File: src/rtl/imem_uart_loader_if.sv
// imem_uart_loader_if: UART byte stream, core imem request and SRAM lane bus of the imem loader
interface imem_uart_loader_if #(parameter int ADDR_W = 9);
   logic [7:0]          rx_data;
   logic                rx_valid;
   logic                core_rst_n;
   logic                load_done;
   logic                load_err;
   logic [3:0]          core_CEN;
   logic [3:0]          core_GWEN;
   logic [31:0]         core_WEN;
   logic [4*ADDR_W-1:0] core_A;
   logic [31:0]         core_D;
   logic [3:0]          CEN;
   logic [3:0]          GWEN;
   logic [31:0]         WEN;
   logic [4*ADDR_W-1:0] A;
   logic [31:0]         D;
   modport master (
      output rx_data, rx_valid, core_CEN, core_GWEN, core_WEN, core_A, core_D,
      input  core_rst_n, load_done, load_err, CEN, GWEN, WEN, A, D
   );
   modport slave (
      input  rx_data, rx_valid, core_CEN, core_GWEN, core_WEN, core_A, core_D,
      output core_rst_n, load_done, load_err, CEN, GWEN, WEN, A, D
   );
endinterface

File: src/rtl/imem_uart_loader.sv
// imem_uart_loader: boot loader writing a UART frame into four imem byte lanes, then handing the lanes to the core.
// Define IMEM_LOADER_CHECKSUM_EN to require a trailing XOR checksum byte after the data.
module imem_uart_loader #(
   parameter int         DEPTH     = 512,
   parameter int         ADDR_W    = 9,
   parameter logic [7:0] SYNC_BYTE = 8'hA5,
   parameter int         TIMEOUT   = 1_000_000
) (
   input logic              clk,
   input logic              rst_n,
   imem_uart_loader_if.slave bus
);
   localparam int CW = $clog2(TIMEOUT + 1);
`ifdef IMEM_LOADER_CHECKSUM_EN
   typedef enum logic [2:0] {IDLE, LEN_LO, LEN_HI, DATA, CKSUM, DONE, ERROR} state_t;
   localparam state_t ZERO_ST = CKSUM;
   localparam state_t WORD_ST = CKSUM;
`else
   typedef enum logic [2:0] {IDLE, LEN_LO, LEN_HI, DATA, LAST, DONE, ERROR} state_t;
   localparam state_t ZERO_ST = DONE;
   localparam state_t WORD_ST = LAST;
`endif
   state_t            state;
   logic [15:0]       len, word_idx, n;
   logic [1:0]        byte_cnt;
   logic [31:0]       stage, stage_nx;
   logic [CW-1:0]     idle_cnt;
   logic              timeout, in_frame, done;
   logic [3:0]        cen_r, gwen_r;
   logic [31:0]       wen_r, d_r;
   logic [ADDR_W-1:0] a_r;
   logic              core_rst_n_r, load_done_r, load_err_r;
`ifdef IMEM_LOADER_CHECKSUM_EN
   logic [7:0]        cksum;
   assign in_frame = state inside {LEN_LO, LEN_HI, DATA, CKSUM};
`else
   assign in_frame = state inside {LEN_LO, LEN_HI, DATA};
`endif
   assign n       = {bus.rx_data, len[7:0]};
   assign timeout = idle_cnt == CW'(TIMEOUT);
   assign done    = state == DONE;
   // Staging word with the incoming byte dropped into its lane
   always_comb begin
      stage_nx = stage;
      stage_nx[8*byte_cnt +: 8] = bus.rx_data;
   end
   // Frame parser with registered SRAM write strobes and status outputs
   always_ff @(posedge clk or negedge rst_n) begin
      if (!rst_n) begin
         state        <= IDLE;
         len          <= '0;
         word_idx     <= '0;
         byte_cnt     <= '0;
         stage        <= '0;
         idle_cnt     <= '0;
         cen_r        <= '1;
         gwen_r       <= '1;
         wen_r        <= '1;
         a_r          <= '0;
         d_r          <= '0;
         core_rst_n_r <= 1'b0;
         load_done_r  <= 1'b0;
         load_err_r   <= 1'b0;
`ifdef IMEM_LOADER_CHECKSUM_EN
         cksum        <= '0;
`endif
      end else begin
         cen_r        <= '1;
         gwen_r       <= '1;
         wen_r        <= '1;
         core_rst_n_r <= load_done_r;
         idle_cnt     <= bus.rx_valid ? '0 : idle_cnt + CW'(!timeout);
         if (in_frame && timeout) begin
            state      <= ERROR;
            load_err_r <= 1'b1;
            byte_cnt   <= '0;
         end else begin
            case (state)
               IDLE, ERROR: if (bus.rx_valid && bus.rx_data == SYNC_BYTE) begin
                  state      <= LEN_LO;
                  load_err_r <= 1'b0;
                  word_idx   <= '0;
                  byte_cnt   <= '0;
`ifdef IMEM_LOADER_CHECKSUM_EN
                  cksum      <= '0;
`endif
               end
               LEN_LO: if (bus.rx_valid) begin
                  len[7:0] <= bus.rx_data;
                  state    <= LEN_HI;
               end
               LEN_HI: if (bus.rx_valid) begin
                  len[15:8]  <= bus.rx_data;
                  state      <= n == '0 ? ZERO_ST : n > 16'(DEPTH) ? ERROR : DATA;
                  load_err_r <= n > 16'(DEPTH);
               end
               DATA: if (bus.rx_valid) begin
                  stage    <= stage_nx;
                  byte_cnt <= byte_cnt + 2'd1;
`ifdef IMEM_LOADER_CHECKSUM_EN
                  cksum    <= cksum ^ bus.rx_data;
`endif
                  if (byte_cnt == 2'd3) begin
                     cen_r    <= '0;
                     gwen_r   <= '0;
                     wen_r    <= '0;
                     a_r      <= word_idx[ADDR_W-1:0];
                     d_r      <= stage_nx;
                     word_idx <= word_idx + 16'd1;
                     if (word_idx == len - 16'd1) state <= WORD_ST;
                  end
               end
`ifdef IMEM_LOADER_CHECKSUM_EN
               CKSUM: if (bus.rx_valid) begin
                  state      <= bus.rx_data == cksum ? DONE : ERROR;
                  load_err_r <= bus.rx_data != cksum;
               end
`else
               LAST: state <= DONE;
`endif
               DONE: load_done_r <= 1'b1;
               default: state <= IDLE;
            endcase
         end
      end
   end
   assign bus.CEN        = done ? bus.core_CEN  : cen_r;
   assign bus.GWEN       = done ? bus.core_GWEN : gwen_r;
   assign bus.WEN        = done ? bus.core_WEN  : wen_r;
   assign bus.A          = done ? bus.core_A    : {4{a_r}};
   assign bus.D          = done ? bus.core_D    : d_r;
   assign bus.core_rst_n = core_rst_n_r;
   assign bus.load_done  = load_done_r;
   assign bus.load_err   = load_err_r;
endmodule
File: src/flat_wrapper.sv
// flat-port wrapper written by rule: the top's interface ports become plain ports
module imem_uart_loader_flat 
#(
   parameter int         DEPTH     = 512,
   parameter int         ADDR_W    = 9,
   parameter logic [7:0] SYNC_BYTE = 8'hA5,
   parameter int         TIMEOUT   = 1_000_000
)
  (clk, rst_n, bus_rx_data, bus_rx_valid, bus_core_CEN, bus_core_GWEN, bus_core_WEN, bus_core_A, bus_core_D, bus_core_rst_n, bus_load_done, bus_load_err, bus_CEN, bus_GWEN, bus_WEN, bus_A, bus_D);
  imem_uart_loader_if #(.ADDR_W(ADDR_W)) bus_i ();
  input logic clk;
  input logic rst_n;
  input wire logic [$bits(bus_i.rx_data)-1:0] bus_rx_data;
  input wire logic [$bits(bus_i.rx_valid)-1:0] bus_rx_valid;
  input wire logic [$bits(bus_i.core_CEN)-1:0] bus_core_CEN;
  input wire logic [$bits(bus_i.core_GWEN)-1:0] bus_core_GWEN;
  input wire logic [$bits(bus_i.core_WEN)-1:0] bus_core_WEN;
  input wire logic [$bits(bus_i.core_A)-1:0] bus_core_A;
  input wire logic [$bits(bus_i.core_D)-1:0] bus_core_D;
  output wire logic [$bits(bus_i.core_rst_n)-1:0] bus_core_rst_n;
  output wire logic [$bits(bus_i.load_done)-1:0] bus_load_done;
  output wire logic [$bits(bus_i.load_err)-1:0] bus_load_err;
  output wire logic [$bits(bus_i.CEN)-1:0] bus_CEN;
  output wire logic [$bits(bus_i.GWEN)-1:0] bus_GWEN;
  output wire logic [$bits(bus_i.WEN)-1:0] bus_WEN;
  output wire logic [$bits(bus_i.A)-1:0] bus_A;
  output wire logic [$bits(bus_i.D)-1:0] bus_D;
  assign bus_i.rx_data = bus_rx_data;
  assign bus_i.rx_valid = bus_rx_valid;
  assign bus_i.core_CEN = bus_core_CEN;
  assign bus_i.core_GWEN = bus_core_GWEN;
  assign bus_i.core_WEN = bus_core_WEN;
  assign bus_i.core_A = bus_core_A;
  assign bus_i.core_D = bus_core_D;
  assign bus_core_rst_n = bus_i.core_rst_n;
  assign bus_load_done = bus_i.load_done;
  assign bus_load_err = bus_i.load_err;
  assign bus_CEN = bus_i.CEN;
  assign bus_GWEN = bus_i.GWEN;
  assign bus_WEN = bus_i.WEN;
  assign bus_A = bus_i.A;
  assign bus_D = bus_i.D;
  imem_uart_loader #(.DEPTH(DEPTH), .ADDR_W(ADDR_W), .SYNC_BYTE(SYNC_BYTE), .TIMEOUT(TIMEOUT)) u_core (.clk(clk), .rst_n(rst_n), .bus(bus_i));
endmodule
File: config.mk
export PLATFORM = ihp-sg13g2
export DESIGN_NAME = imem_uart_loader_flat
export DESIGN_NICKNAME = d
export VERILOG_FILES = /design/src/rtl/imem_uart_loader_if.sv /design/src/rtl/imem_uart_loader.sv /design/src/flat_wrapper.sv
export SDC_FILE = /design/constraint.sdc
export NUM_CORES = 1
export LEC_CHECK = 0
export ABC_CLOCK_PERIOD_IN_PS = 2600
export BUFFER_PORTS_ARGS = -buffer_cell sg13g2_buf_2
export CELL_PAD_IN_SITES_DETAIL_PLACEMENT = 2
export CELL_PAD_IN_SITES_GLOBAL_PLACEMENT = 2
export CORE_MARGIN = 22
export CORE_UTILIZATION = 37
export CTS_BUF_LIST = sg13g2_buf_16
export DETAILED_ROUTE_END_ITERATION = 7
export PLACE_DENSITY_LB_ADDON = 0.12
export SYNTH_ARGS = -nofsm -noshare
export SYNTH_HDL_FRONTEND = slang
export SYNTH_SLANG_ARGS = --single-unit
File: constraint.sdc
create_clock -name clk -period 2.6 [get_ports clk]
set_clock_uncertainty 0.1 [all_clocks]
set_input_delay 0.39 -clock clk [delete_from_list [all_inputs] [get_ports clk]]
set_output_delay 0.39 -clock clk [all_outputs]
set_load 0.03 [all_outputs]
* Yosys cells after proc, flatten, opt, wreduce, memory -nomap -nowiden
Index checks and enable logic that the tools add are counted.
Storage, ports and cells: register bits 169, input port bits 119, output and inout bits 111
Cells by class: mux-type cells 37, equal/unequal tests 20, order comparisons 1, reduce and logical (&&, ||, !) cells 19, add/sub/neg operators 5, bitwise operators 1, shifts and indexed selects 2
Operator list (count):
- 32-bit two-way mux | 6
- 16-bit two-way mux | 3
- 36-bit two-way mux | 1
- 5-bit negation with 34-bit output | 1
- 8-bit by 34-bit variable shift with 32-bit output, first input constant | 1
- 8-bit by 34-bit indexed part select with 32-bit output | 1
- 32-bit bitwise mux | 1
- 16-bit case mux with 2 select lines | 1
- 3-bit two-way mux | 9
- 4-bit two-way mux | 6
- 20-bit by 1-bit adder with 20-bit output | 1
- 20-bit equality test, second input constant | 1
- 20-bit two-way mux | 1
- 3-bit case mux with 6 select lines | 1
- 16-bit by 1-bit adder with 16-bit output, second input constant | 1
- 16-bit equality test | 1
- 16-bit by 10-bit > comparator with 1-bit output, second input constant | 1
- 16-bit logical NOT | 1
- 16-bit by 1-bit subtractor with 16-bit output, second input constant | 1
- 3-bit inequality test, second input constant | 5
- 3-bit AND reduction | 5
- 3-bit equality test, second input constant | 3
- 3-bit nonzero test | 3
- 8-bit equality test, second input constant | 1
- other kinds (21) | 29

* Logic depth before layout (Yosys ltp)
Gate-level depths: netlist (run 1).
word-level depth 7, depth in mapped cells 11

* Worst setup path after synthesis (run 1)
No wires, ideal clock.
kind reg2out, start point reg u_core.state[2], end point out bus_CEN[0], cell stages (with the launch flop) 9, data arrival time 1.262 ns, buffers on the path 5, required time 2.110 ns, setup slack 0.848 ns, cell sequence dfrbpq_1 buf_2 nor2b_1 buf_8 and2_1 buf_1 buf_2 buf_1 a21oi_1
On the way: word-level cells in the longest chain between the ends 2
Ends and longest elaborated chain:
- start, declared | RTL line imem_uart_loader.sv:23 | state_t state;
- start signal, assigned | RTL line imem_uart_loader.sv:94 | state <= n == '0 ? ZERO_ST : n > 16'(DEPTH) ? ERROR : DATA;
- 3-bit equality test | RTL line imem_uart_loader.sv:41 | assign done = state == DONE;
- 4-bit two-way mux | RTL line imem_uart_loader.sv:127 | assign bus.CEN = done ? bus.core_CEN : cen_r;
- end, declared | RTL line flat_wrapper.sv:23 | output wire logic [$bits(bus_i.CEN)-1:0] bus_CEN;
No other way between the ends.

* Worst setup path in the final report (run 1)
start point reg u_core.state[2], end point out bus_WEN[14]
On the way: word-level cells in the longest chain between the ends 2
Ends and longest elaborated chain:
- 3-bit equality test | RTL line imem_uart_loader.sv:41
- 32-bit two-way mux | RTL line imem_uart_loader.sv:129 | assign bus.WEN = done ? bus.core_WEN : wen_r;
- end, declared | RTL line flat_wrapper.sv:25 | output wire logic [$bits(bus_i.WEN)-1:0] bus_WEN;
No other way between the ends.

==> results of run 1 <==
-- where the power goes --
part	switching (mW)	internal, mW
Clock	0.909	2.73
Sequential	0.277	3.28
Combinational	1.12	0.871
Total	2.31	6.88
-- path summary, 6_finish.rpt --
check                                              to  slack (ps)  depth (start not counted)
worst min register to register  u_core.bus.core_rst_n         120                          0
worst min-delay path            u_core.bus.core_rst_n         120                          0
worst max-delay path                      bus_WEN[14]         250                          9
min in group asynchronous         u_core.idle_cnt[15]         360                          2
worst max register to register          u_core.a_r[2]         360                          9
max in group asynchronous               u_core.a_r[4]        1430                          4
-- registers in the layout (all words and copies together), names as in the netlist --
name                   cells
u_core.d_r                32
u_core.stage              24
u_core.idle_cnt           20
u_core.len                16
u_core.word_idx           16
u_core.a_r                 9
u_core.state               3
u_core.byte_cnt            2
u_core.bus.core_rst_n      1
u_core.bus.load_done       1
u_core.bus.load_err        1
u_core.cen_r               1
-- what timing repair did --
item | 4_1_cts | 5_1_grt
hold buffers | 0 | 0
endpoints found under the setup margin | 2 | 8
resized for setup | 1 | 1
-- per-layer routing --
layer   vias to the layer above  wire length (µm)  track usage [%]
Metal5                        -                 8                0
Metal4                        2               352           0.0243
Metal3                       47             19200             16.0
Metal2                     3037             19400             22.1
Metal1                     3205                 -                -
-- critical path, stage by stage (launching register included) --
cell and delay (ps):
dfrbpq_1 210, nor2b_2 220, and2_2 260, buf_8 130
buf_8 90, buf_2 70, buf_1 140, buf_1 200
a21oi_1 120, buf_2 140
-- cell type report --
type | count | area share (%)
clock inverters | 2 | 0.0628
multi-input cells | 488 | 34.0
clock buffers | 49 | 12.8
inverters | 61 | 1.92
repair buffers | 303 | 15.6
flip-flops and latches | 126 | 35.6
-- kinds of logic after synthesis --
logic type	Yosys count	synth area share, %
AOI/OAI and AO/OA	133	10.5
xor gates and xnor gates	36	3.96
buffers and inverters	126	8.51
DFF	126	46.8
muxes	114	15.7
and+or+nand+nor	205	14.5
-- cell usage in the layout, fill, tap and decap left out, drive strengths merged, types with 15 or more instances in the layout --
cell type  instances
buf              352
xnor2             23
nand3             18
nand2             29
a21oi             60
inv               63
and2              17
a21o              39
o21ai             25
nor4              17
mux2             114
nor2              47
dfrbpq           126
nor3              15
==> summary.md, run 1 <==
| Metric | Value |
|---|---|
| Result of the run | complete, but fails checks |
| Reg2reg start | u_core.state[1] |
| Critical Path Start | u_core.state[2] |
| Max frequency | 425 MHz |
| Tightest Hold Check Type | flop to flop |
| Synth cell count leaders | 126 x dfrbpq_1, 113 x mux2_1, 61 x inv_1, 59 x a21oi_1, 47 x nor2_1 |
| Violated checks | fanout limit |
| Clock tree sinks | 126 |
| Antenna violations before repair | 0 |
| Post-DP Area | 15,100 µm² |
| First-pass GRT wire length | 56,800 µm |
| Post-synthesis sequential area ratio | 46.8% |
| H-tree Lvls | 5 |
| Syn_area_per_cell | 17.8 µm² |
| Total routed wirelength | 38,900 µm |
| Post-route ant nets | 0 |
| Reg area | 6170 µm² |
| Critical-path maximum fanout | 8 |
| PnR Total Power | 9.19 mW |
| Nets | 1,148 |
| Yosys top cell by area | dfrbpq_1 |
| Root buf cell | buf_16 |
| Via-to-Cell Ratio | 6.11 |
| Inst Count DP | 978 |
| Routability cong. | 0.695 |
| Multi-input logic area | 5890 µm² |
| Leakage | 1220 nW |
| Via count | 6,291 |
| Final slew viol count | 0 |
| Worst-path clk slew | 20 ps |
| Drt first pass iters | 4 |
| Slew margin rel. | 79.5% |
| Synthesized area | 13,200 µm² |
| Num CTS Buffers | 49 |
| Top_reg_cell synth | dfrbpq_1 |
| Finished Cell Area | 17,300 µm² |
| Setup total negative slack | 0 ps |
| Antenna Cells | 0 |
| Required time worst endpoint | 2110 ps |
| Ys Warns | 1 |
| Pwr/cell area | 530 nW/µm² |
| Total gr overflow | 0 |
| Post-synthesis cell count | 740 |
| Max clock buf depth | 3 |
| Core Area | 34,900 µm² |
| Post-place setup slack | 322 ps |
| Fin crit share | 90.5% |
| Layout Cells excl Fill | 1,029 |
| Tap Count | 0 |
| Die height | 233 µm |
| Routed WL per cell | 37.8 µm |
| Final core utilization | 49.6% |
| Vias in the first global route | 6,851 |
| Share of layout cells above drive strength 1 | 29.1% |
| Slack of the critical path | 247 ps |
| CP arrival | 1860 ps |
| HPWL after DPL | 31,200 µm |
| Critical Path End Type | output port |
| Unrepaired setup endpoints after global routing | false |
| Port bufs | 229 |
| Largest cells by area after synthesis | dfrbpq_1 47%, mux2_1 16%, a21oi_1 4.1% |
| Seq cells post-synth | 126 |
| Die footprint | 54,200 µm² |
| Filler cells | 2,127 |
| CTS tree | done |
| Hold slack | 121 ps |
| Worst ir drop on vdd | 0.00877 V |
| All-Layer GR Usage | 9.37% |
| Max_cap viols | 0 |
| Final Hold Viols | 0 |
| Worst skew pair latency | 290 ps |
| # IOs | 230 |
| Syn Nets | 859 |
| Fin crit period | 2350 ps |
| Slew @ Worst Pin | 513 ps |
| Die width | 233 µm |
| Initial drt markers | 248 |
| Pin count of the biggest net entering global routing | 17 |
| Area Overhead vs Synth | 31.5% |
| Most frequent cell after synthesis | dfrbpq_1 |
| CP Class | flop to output port |
| Max-fanout violation count | 1 |
| Starting density of the core | 37.7% |
| Hold wc startpoint | u_core.bus.load_done |
| DRC Markers | 0 |
| Setup bufs post-CTS | 0 |
| Share of the synthesized area in the top cell type | 46.8% |
| Startpoint types | flop |
| Unique masters post-synth | 34 |
| Setup violators final | 0 |
| Rows | 49 |
Power figures use the tool's default switching activity.
==> run 2: changes to the inputs <==
--- a/config.mk
+++ b/config.mk
@@ -5,12 +5,12 @@
 export SDC_FILE = /design/constraint.sdc
 export NUM_CORES = 1
 export LEC_CHECK = 0
-export ABC_CLOCK_PERIOD_IN_PS = 2600
+export ABC_CLOCK_PERIOD_IN_PS = 2300
 export BUFFER_PORTS_ARGS = -buffer_cell sg13g2_buf_2
-export CELL_PAD_IN_SITES_DETAIL_PLACEMENT = 2
+export CELL_PAD_IN_SITES_DETAIL_PLACEMENT = 1
 export CELL_PAD_IN_SITES_GLOBAL_PLACEMENT = 2
 export CORE_MARGIN = 22
-export CORE_UTILIZATION = 37
+export CORE_UTILIZATION = 35
 export CTS_BUF_LIST = sg13g2_buf_16
 export DETAILED_ROUTE_END_ITERATION = 7
 export PLACE_DENSITY_LB_ADDON = 0.12
==> constraint.sdc (replaced) <==
create_clock -name clk -period 2.3 [get_ports clk]
set_clock_uncertainty 0.1 [all_clocks]
set_input_delay 0.345 -clock clk [delete_from_list [all_inputs] [get_ports clk]]
set_output_delay 0.345 -clock clk [all_outputs]
set_load 0.03 [all_outputs]
==> run 2 against run 1 <==
The run still ends with fanout limit unresolved. Die area up 4.6%. Clock power rose by 12%. First-iteration DRC count is 8.9% higher. Critical path depth fell by 2. Clock-buffer cell count unchanged. Register-to-register slack lost 70 ps. Non-clock buffer count grew 9. Global-route usage decreased by 0.92 points. Sequential share of layout area fell by 0.082 points. Critical endpoint is now bus_WEN[23].
==> summary.md, run 2 (same netlist as run 1, synthesis figures left out) <==
| Metric | Value |
|---|---|
| Max-fanout violation count | 1 |
| Vias in the first global route | 6,856 |
| Startpoint types | flop |
| Violated checks | fanout limit |
| Max_cap viols | 0 |
| HPWL after DPL | 29,400 µm |
| Critical Path End Type | output port |
| Port bufs | 229 |
| Area Overhead vs Synth | 31.8% |
| Commonest non-fill, non-tap cell in the layout | buf_2 |
| Die width | 238 µm |
| Worst-path clk slew | 20 ps |
| CTS tree | done |
| Leakage | 1290 nW |
| Core Area | 37,400 µm² |
| Starting density of the core | 35.3% |
| Setup violators final | 0 |
| R2R setup slack | 290 ps |
| CP Class | flop to output port |
| Worst ir drop on vdd | 0.00959 V |
| Routed WL per cell | 35.1 µm |
| All-Layer GR Usage | 8.45% |
| First-pass GRT wire length | 54,100 µm |
| Initial drt markers | 270 |
| Clock tree sinks | 126 |
| Fin crit period | 2060 ps |
| Unrepaired setup endpoints after global routing | false |
| Final Hold Viols | 0 |
| Max FFs per register | 32 |
| Largest registers | u_core.d_r x32, u_core.stage x24, u_core.idle_cnt x20 |
| Root buf cell | buf_16 |
| Final slew viol count | 0 |
| Die height | 238 µm |
| Total routed wirelength | 36,400 µm |
| Top reg by flops | u_core.d_r |
| Setup bufs post-CTS | 0 |
| Critical Path Start | u_core.state[2] |
| Pin count of the biggest net entering global routing | 17 |
| Pwr/cell area | 595 nW/µm² |
| Critical-path maximum fanout | 8 |
| Total gr overflow | 0 |
| Antenna violations before repair | 0 |
| Max frequency | 486 MHz |
| Required time worst endpoint | 1860 ps |
| DRC Markers | 0 |
| Routability cong. | 0.703 |
| Reg2reg start | u_core.idle_cnt[8] |
| Nets | 1,157 |
| Tightest Hold Check Type | flop to flop |
| Tap Count | 0 |
| Max clock buf depth | 3 |
| Fin crit share | 89.6% |
| Result of the run | complete, but fails checks |
| Commonest non-fill, non-tap cells in the layout | 234 x buf_2, 126 x dfrbpq_1, 113 x mux2_1 |
| Post-DP Area | 15,100 µm² |
| H-tree Lvls | 5 |
| PnR Total Power | 10.3 mW |
| CP Capture Point | bus_WEN[23] |
| Slew margin rel. | 78.9% |
| # IOs | 230 |
| Via-to-Cell Ratio | 6.05 |
| Finished Cell Area | 17,400 µm² |
| CP arrival | 1610 ps |
| Worst skew pair latency | 280 ps |
| R2R cell count | 9 |
| Rows | 51 |
| Share of layout cells above drive strength 1 | 28.4% |
| Slew @ Worst Pin | 529 ps |
| Num CTS Buffers | 49 |
| Die footprint | 56,700 µm² |
| Antenna Cells | 0 |
| Post-route ant nets | 0 |
| Reg2reg end | u_core.word_idx[5] |
| Drt first pass iters | 4 |
| Setup total negative slack | 0 ps |
| Via count | 6,284 |
[run 2: cell count changes in the layout (fill, tap and decap cells not counted), sizes merged]
| cell | delta |
|---|---|
| buf | +9 |
[run 2: power by group]
| group | switching [mW] | total [mW] | internal (mW) |
|---|---|---|---|
| Combinational | 1.26 | 2.25 | 0.988 |
| Clock | 1.01 | 4.09 | 3.08 |
| Sequential | 0.286 | 3.99 | 3.71 |
[run 2: worst min-delay path by stage]
stage	slack, ps	cells past startpoint	endpoint	start
after detailed placement	120	0	u_core.bus.core_rst_n	u_core.bus.load_done
after CTS	120	0	u_core.bus.core_rst_n	u_core.bus.load_done
after global placement	120	0	u_core.bus.core_rst_n	u_core.bus.load_done
after global routing	140	0	u_core.bus.core_rst_n	u_core.bus.load_done
after floorplan	180	2	u_core.a_r[0]	u_core.a_r[0]
final	120	0	u_core.bus.core_rst_n	u_core.bus.load_done
[run 2: area by class of cell]
class	count	area, µm²
Fill cell	2495	20000
Sequential cell	126	6170
Multi-Input combinational cell	488	5900
Timing Repair Buffer	312	2740
Clock buffer	49	2220
Inverter	61	332
Clock inverter	2	10.9
[run 2: through the flow]
stage / hold slack, ps / instances / setup slack, ps / util, %
final: 122 / 1038 / 240 / 46.5
after global routing: 138 / 1038 / 111 / 46.5
after CTS: 123 / 1038 / 67.1 / 46.5
after detailed placement: 116 / 987 / 147 / 40.5
after global placement: 118 / 987 / 217 / 40.5
after floorplan: 179 / 740 / 593 / -
[run 2: what timing repair did]
item	4_1_cts	5_1_grt
resized for setup	1	1
endpoints found under the hold margin	0	0
hold buffers	0	0
endpoints found under the setup margin	5	17
pin swaps	0	0
[run 2: critical path: stages, from the launching register on]
cell and delay (ps):
dfrbpq_1 200, nor2b_2 210, and2_1 190, buf_8 120, buf_1 170, buf_1 200, a21oi_1 110, buf_2 130
[run 2: routing by layer]
layer / global-route usage (%) / up-vias / wire length [µm]
Metal5: 0 / - / 0
Metal4: 0.0765 / 0 / 423
Metal3: 15.1 / 61 / 18400
Metal2: 19.0 / 2995 / 17500
Metal1: - / 3228 / -
==> run 3: changes to the inputs <==
--- a/config.mk
+++ b/config.mk
@@ -13,7 +13,7 @@
 export CORE_UTILIZATION = 35
 export CTS_BUF_LIST = sg13g2_buf_16
 export DETAILED_ROUTE_END_ITERATION = 7
-export PLACE_DENSITY_LB_ADDON = 0.12
+export PLACE_DENSITY = 0.9
 export SYNTH_ARGS = -nofsm -noshare
 export SYNTH_HDL_FRONTEND = slang
 export SYNTH_SLANG_ARGS = --single-unit
==> run 3 against run 2 <==
The flow still finishes with violations (fanout limit). Design area decreased by 0.42%. Wire length increased by 0.44%. Global-route usage about the same. Sequential share of layout area increased by 0.15 points. Largest power group unchanged. Fmax about the same. Die area unchanged. Worst hold slack improved by 5.9 ps. Combinational power about the same. Clock-buffer cell count unchanged. Sequential cell count unchanged. Non-clock buffer count decreased by 8. Clock power about the same.
==> summary.md, run 3 (same netlist as run 1, synthesis figures left out) <==
| Metric | Value |
|---|---|
| Result of the run | complete, but fails checks |
| Violated checks | fanout limit |
| Commonest non-fill, non-tap cells in the layout | 237 x buf_2, 126 x dfrbpq_1, 113 x mux2_1 |
| Critical Path Start | u_core.state[2] |
| Pin count of the biggest net entering global routing | 17 |
| Hold wc startpoint | u_core.bus.load_done |
| Startpoint types | flop |
| Share of layout cells above drive strength 1 | 28.7% |
| Post-CTS Hold Buffers | 0 |
| Rows | 51 |
| Tightest Hold Check Type | flop to flop |
| Reg2reg start | u_core.len[0] |
| Max FFs per register | 32 |
| Max_cap viols | 0 |
| First-pass GRT wire length | 54,500 µm |
| Slew margin rel. | 78.9% |
| Clock share of power | 39.7% |
| Post-route ant nets | 0 |
| Filler cells | 2,500 |
| Max frequency | 486 MHz |
| Multi-input logic area | 5890 µm² |
| CP Class | flop to output port |
| Fin crit period | 2060 ps |
| Leakage | 1290 nW |
| Pwr/cell area | 599 nW/µm² |
| Critical-path maximum fanout | 8 |
| Critical Path End Type | output port |
| Antenna Cells | 0 |
| Die height | 238 µm |
| Area Overhead vs Synth | 31.2% |
| Initial drt markers | 317 |
| # IOs | 230 |
| Die width | 238 µm |
| Max clock buf depth | 3 |
| Reg area | 6170 µm² |
| Nets | 1,149 |
| Num CTS Buffers | 49 |
| Switch Pwr | 2.60 mW |
| Hold slack | 128 ps |
| CTS tree | done |
| Vias in the first global route | 6,917 |
| Slew @ Worst Pin | 528 ps |
| Total gr overflow | 0 |
| Worst-path clk slew | 20 ps |
| Metal3 routed WL | 17,700 µm |
| All-Layer GR Usage | 8.49% |
| Largest registers | u_core.d_r x32, u_core.stage x24, u_core.idle_cnt x20 |
| Tap Count | 0 |
| Drt first pass iters | 4 |
| Fin crit share | 89.5% |
| Routed WL per cell | 35.5 µm |
| PnR Total Power | 10.4 mW |
| Port bufs | 229 |
| Setup total negative slack | 0 ps |
| Worst ir drop on vdd | 0.00855 V |
| Starting density of the core | 35.3% |
| Max-fanout violation count | 1 |
| Worst skew pair latency | 300 ps |
| Final Hold Viols | 0 |
| Unrepaired setup endpoints after global routing | false |
| Via count | 6,432 |
| Root buf cell | buf_16 |
| Post-place setup slack | 399 ps |
| H-tree Lvls | 5 |
| R2R setup slack | 320 ps |
| Combinational share of power | 21.7% |
| CP arrival | 1610 ps |
| Top layer used by detailed routing | Metal4 |
| Switching share of total power | 25.0% |
| Slack of the critical path | 241 ps |
| Setup violators final | 0 |
| Pint | 7.77 mW |
| Metal2 wire length | 18,100 µm |
| Die footprint | 56,700 µm² |
| Metal4 Wirelength | 707 µm |
| Top reg by flops | u_core.d_r |
| Commonest non-fill, non-tap cell in the layout | buf_2 |
| Antenna violations before repair | 0 |
| Final slew viol count | 0 |
| DRC Markers | 0 |
| Total routed wirelength | 36,600 µm |
| Core Area | 37,400 µm² |
| Via-to-Cell Ratio | 6.24 |
| Sequential share of power | 38.7% |
| Clock tree sinks | 126 |
| HPWL after DPL | 27,500 µm |
| Required time worst endpoint | 1860 ps |
| Routability cong. | 0.664 |
-- run 3: changes by cell type in the layout (fill, tap and decap cells not counted) --
cell     delta
buf_1      -10
buf_2       +3
buf_8       -1
nand2_1     +1
nand2_2     -1
-- run 3: what timing repair did --
item,in CTS,in global routing
setup endpoints to repair,0,6
setup buffers,0,0
resized for setup,0,1
-- run 3: per-layer routing --
| layer | global-route usage, % | up-vias |
|---|---|---|
| Metal1 | - | 3210 |
| Metal2 | 19.9 | 3107 |
| Metal3 | 14.5 | 115 |
| Metal4 | 0.107 | 0 |
| Metal5 | 0 | - |
-- run 3: final cells by class --
cell class              count  area share, %
clock buffers              49           12.8
clock inverters             2         0.0629
inverters                  61           1.92
multi-input cells         488           34.1
flip-flops and latches    126           35.7
repair buffers            304           15.4
-- run 3: power groups by stage --
stage	Sequential [mW]	Clock [mW]	Combinational (mW)
2_1_floorplan	3.91	0	1.58
3_3_place_gp	4.00	0	2.16
3_5_place_dp	4.01	0	2.19
4_1_cts	4.01	4.13	2.25
5_1_grt	4.06	4.24	2.41
6_report	4.01	4.11	2.25
-- run 3: worst paths after layout --
path                       depth (start not counted)               endpoint
max                                                7            bus_WEN[21]
min                                                0  u_core.bus.core_rst_n
max reg2reg                                        9        u_core.state[2]
min reg2reg                                        0  u_core.bus.core_rst_n
max in group asynchronous                          4       u_core.stage[14]
min in group asynchronous                          1     u_core.idle_cnt[3]
-- run 3: metrics by stage --
step           instance area (µm²)  cells  util [%]
3_3_place_gp                 15100    979      40.3
4_1_cts                      17300   1030      46.3
5_1_grt                      17300   1030      46.3
2_1_floorplan                13200    740         -
6_report                     17300   1030      46.3
3_5_place_dp                 15100    979      40.3
-- run 3: critical path, stage by stage (launching register included) --
cell	delay, ps
dfrbpq_1	200
nor2b_2	210
nand2_1	180
and2_1	210
buf_1	150
buf_1	140
a21oi_1	100
buf_2	140
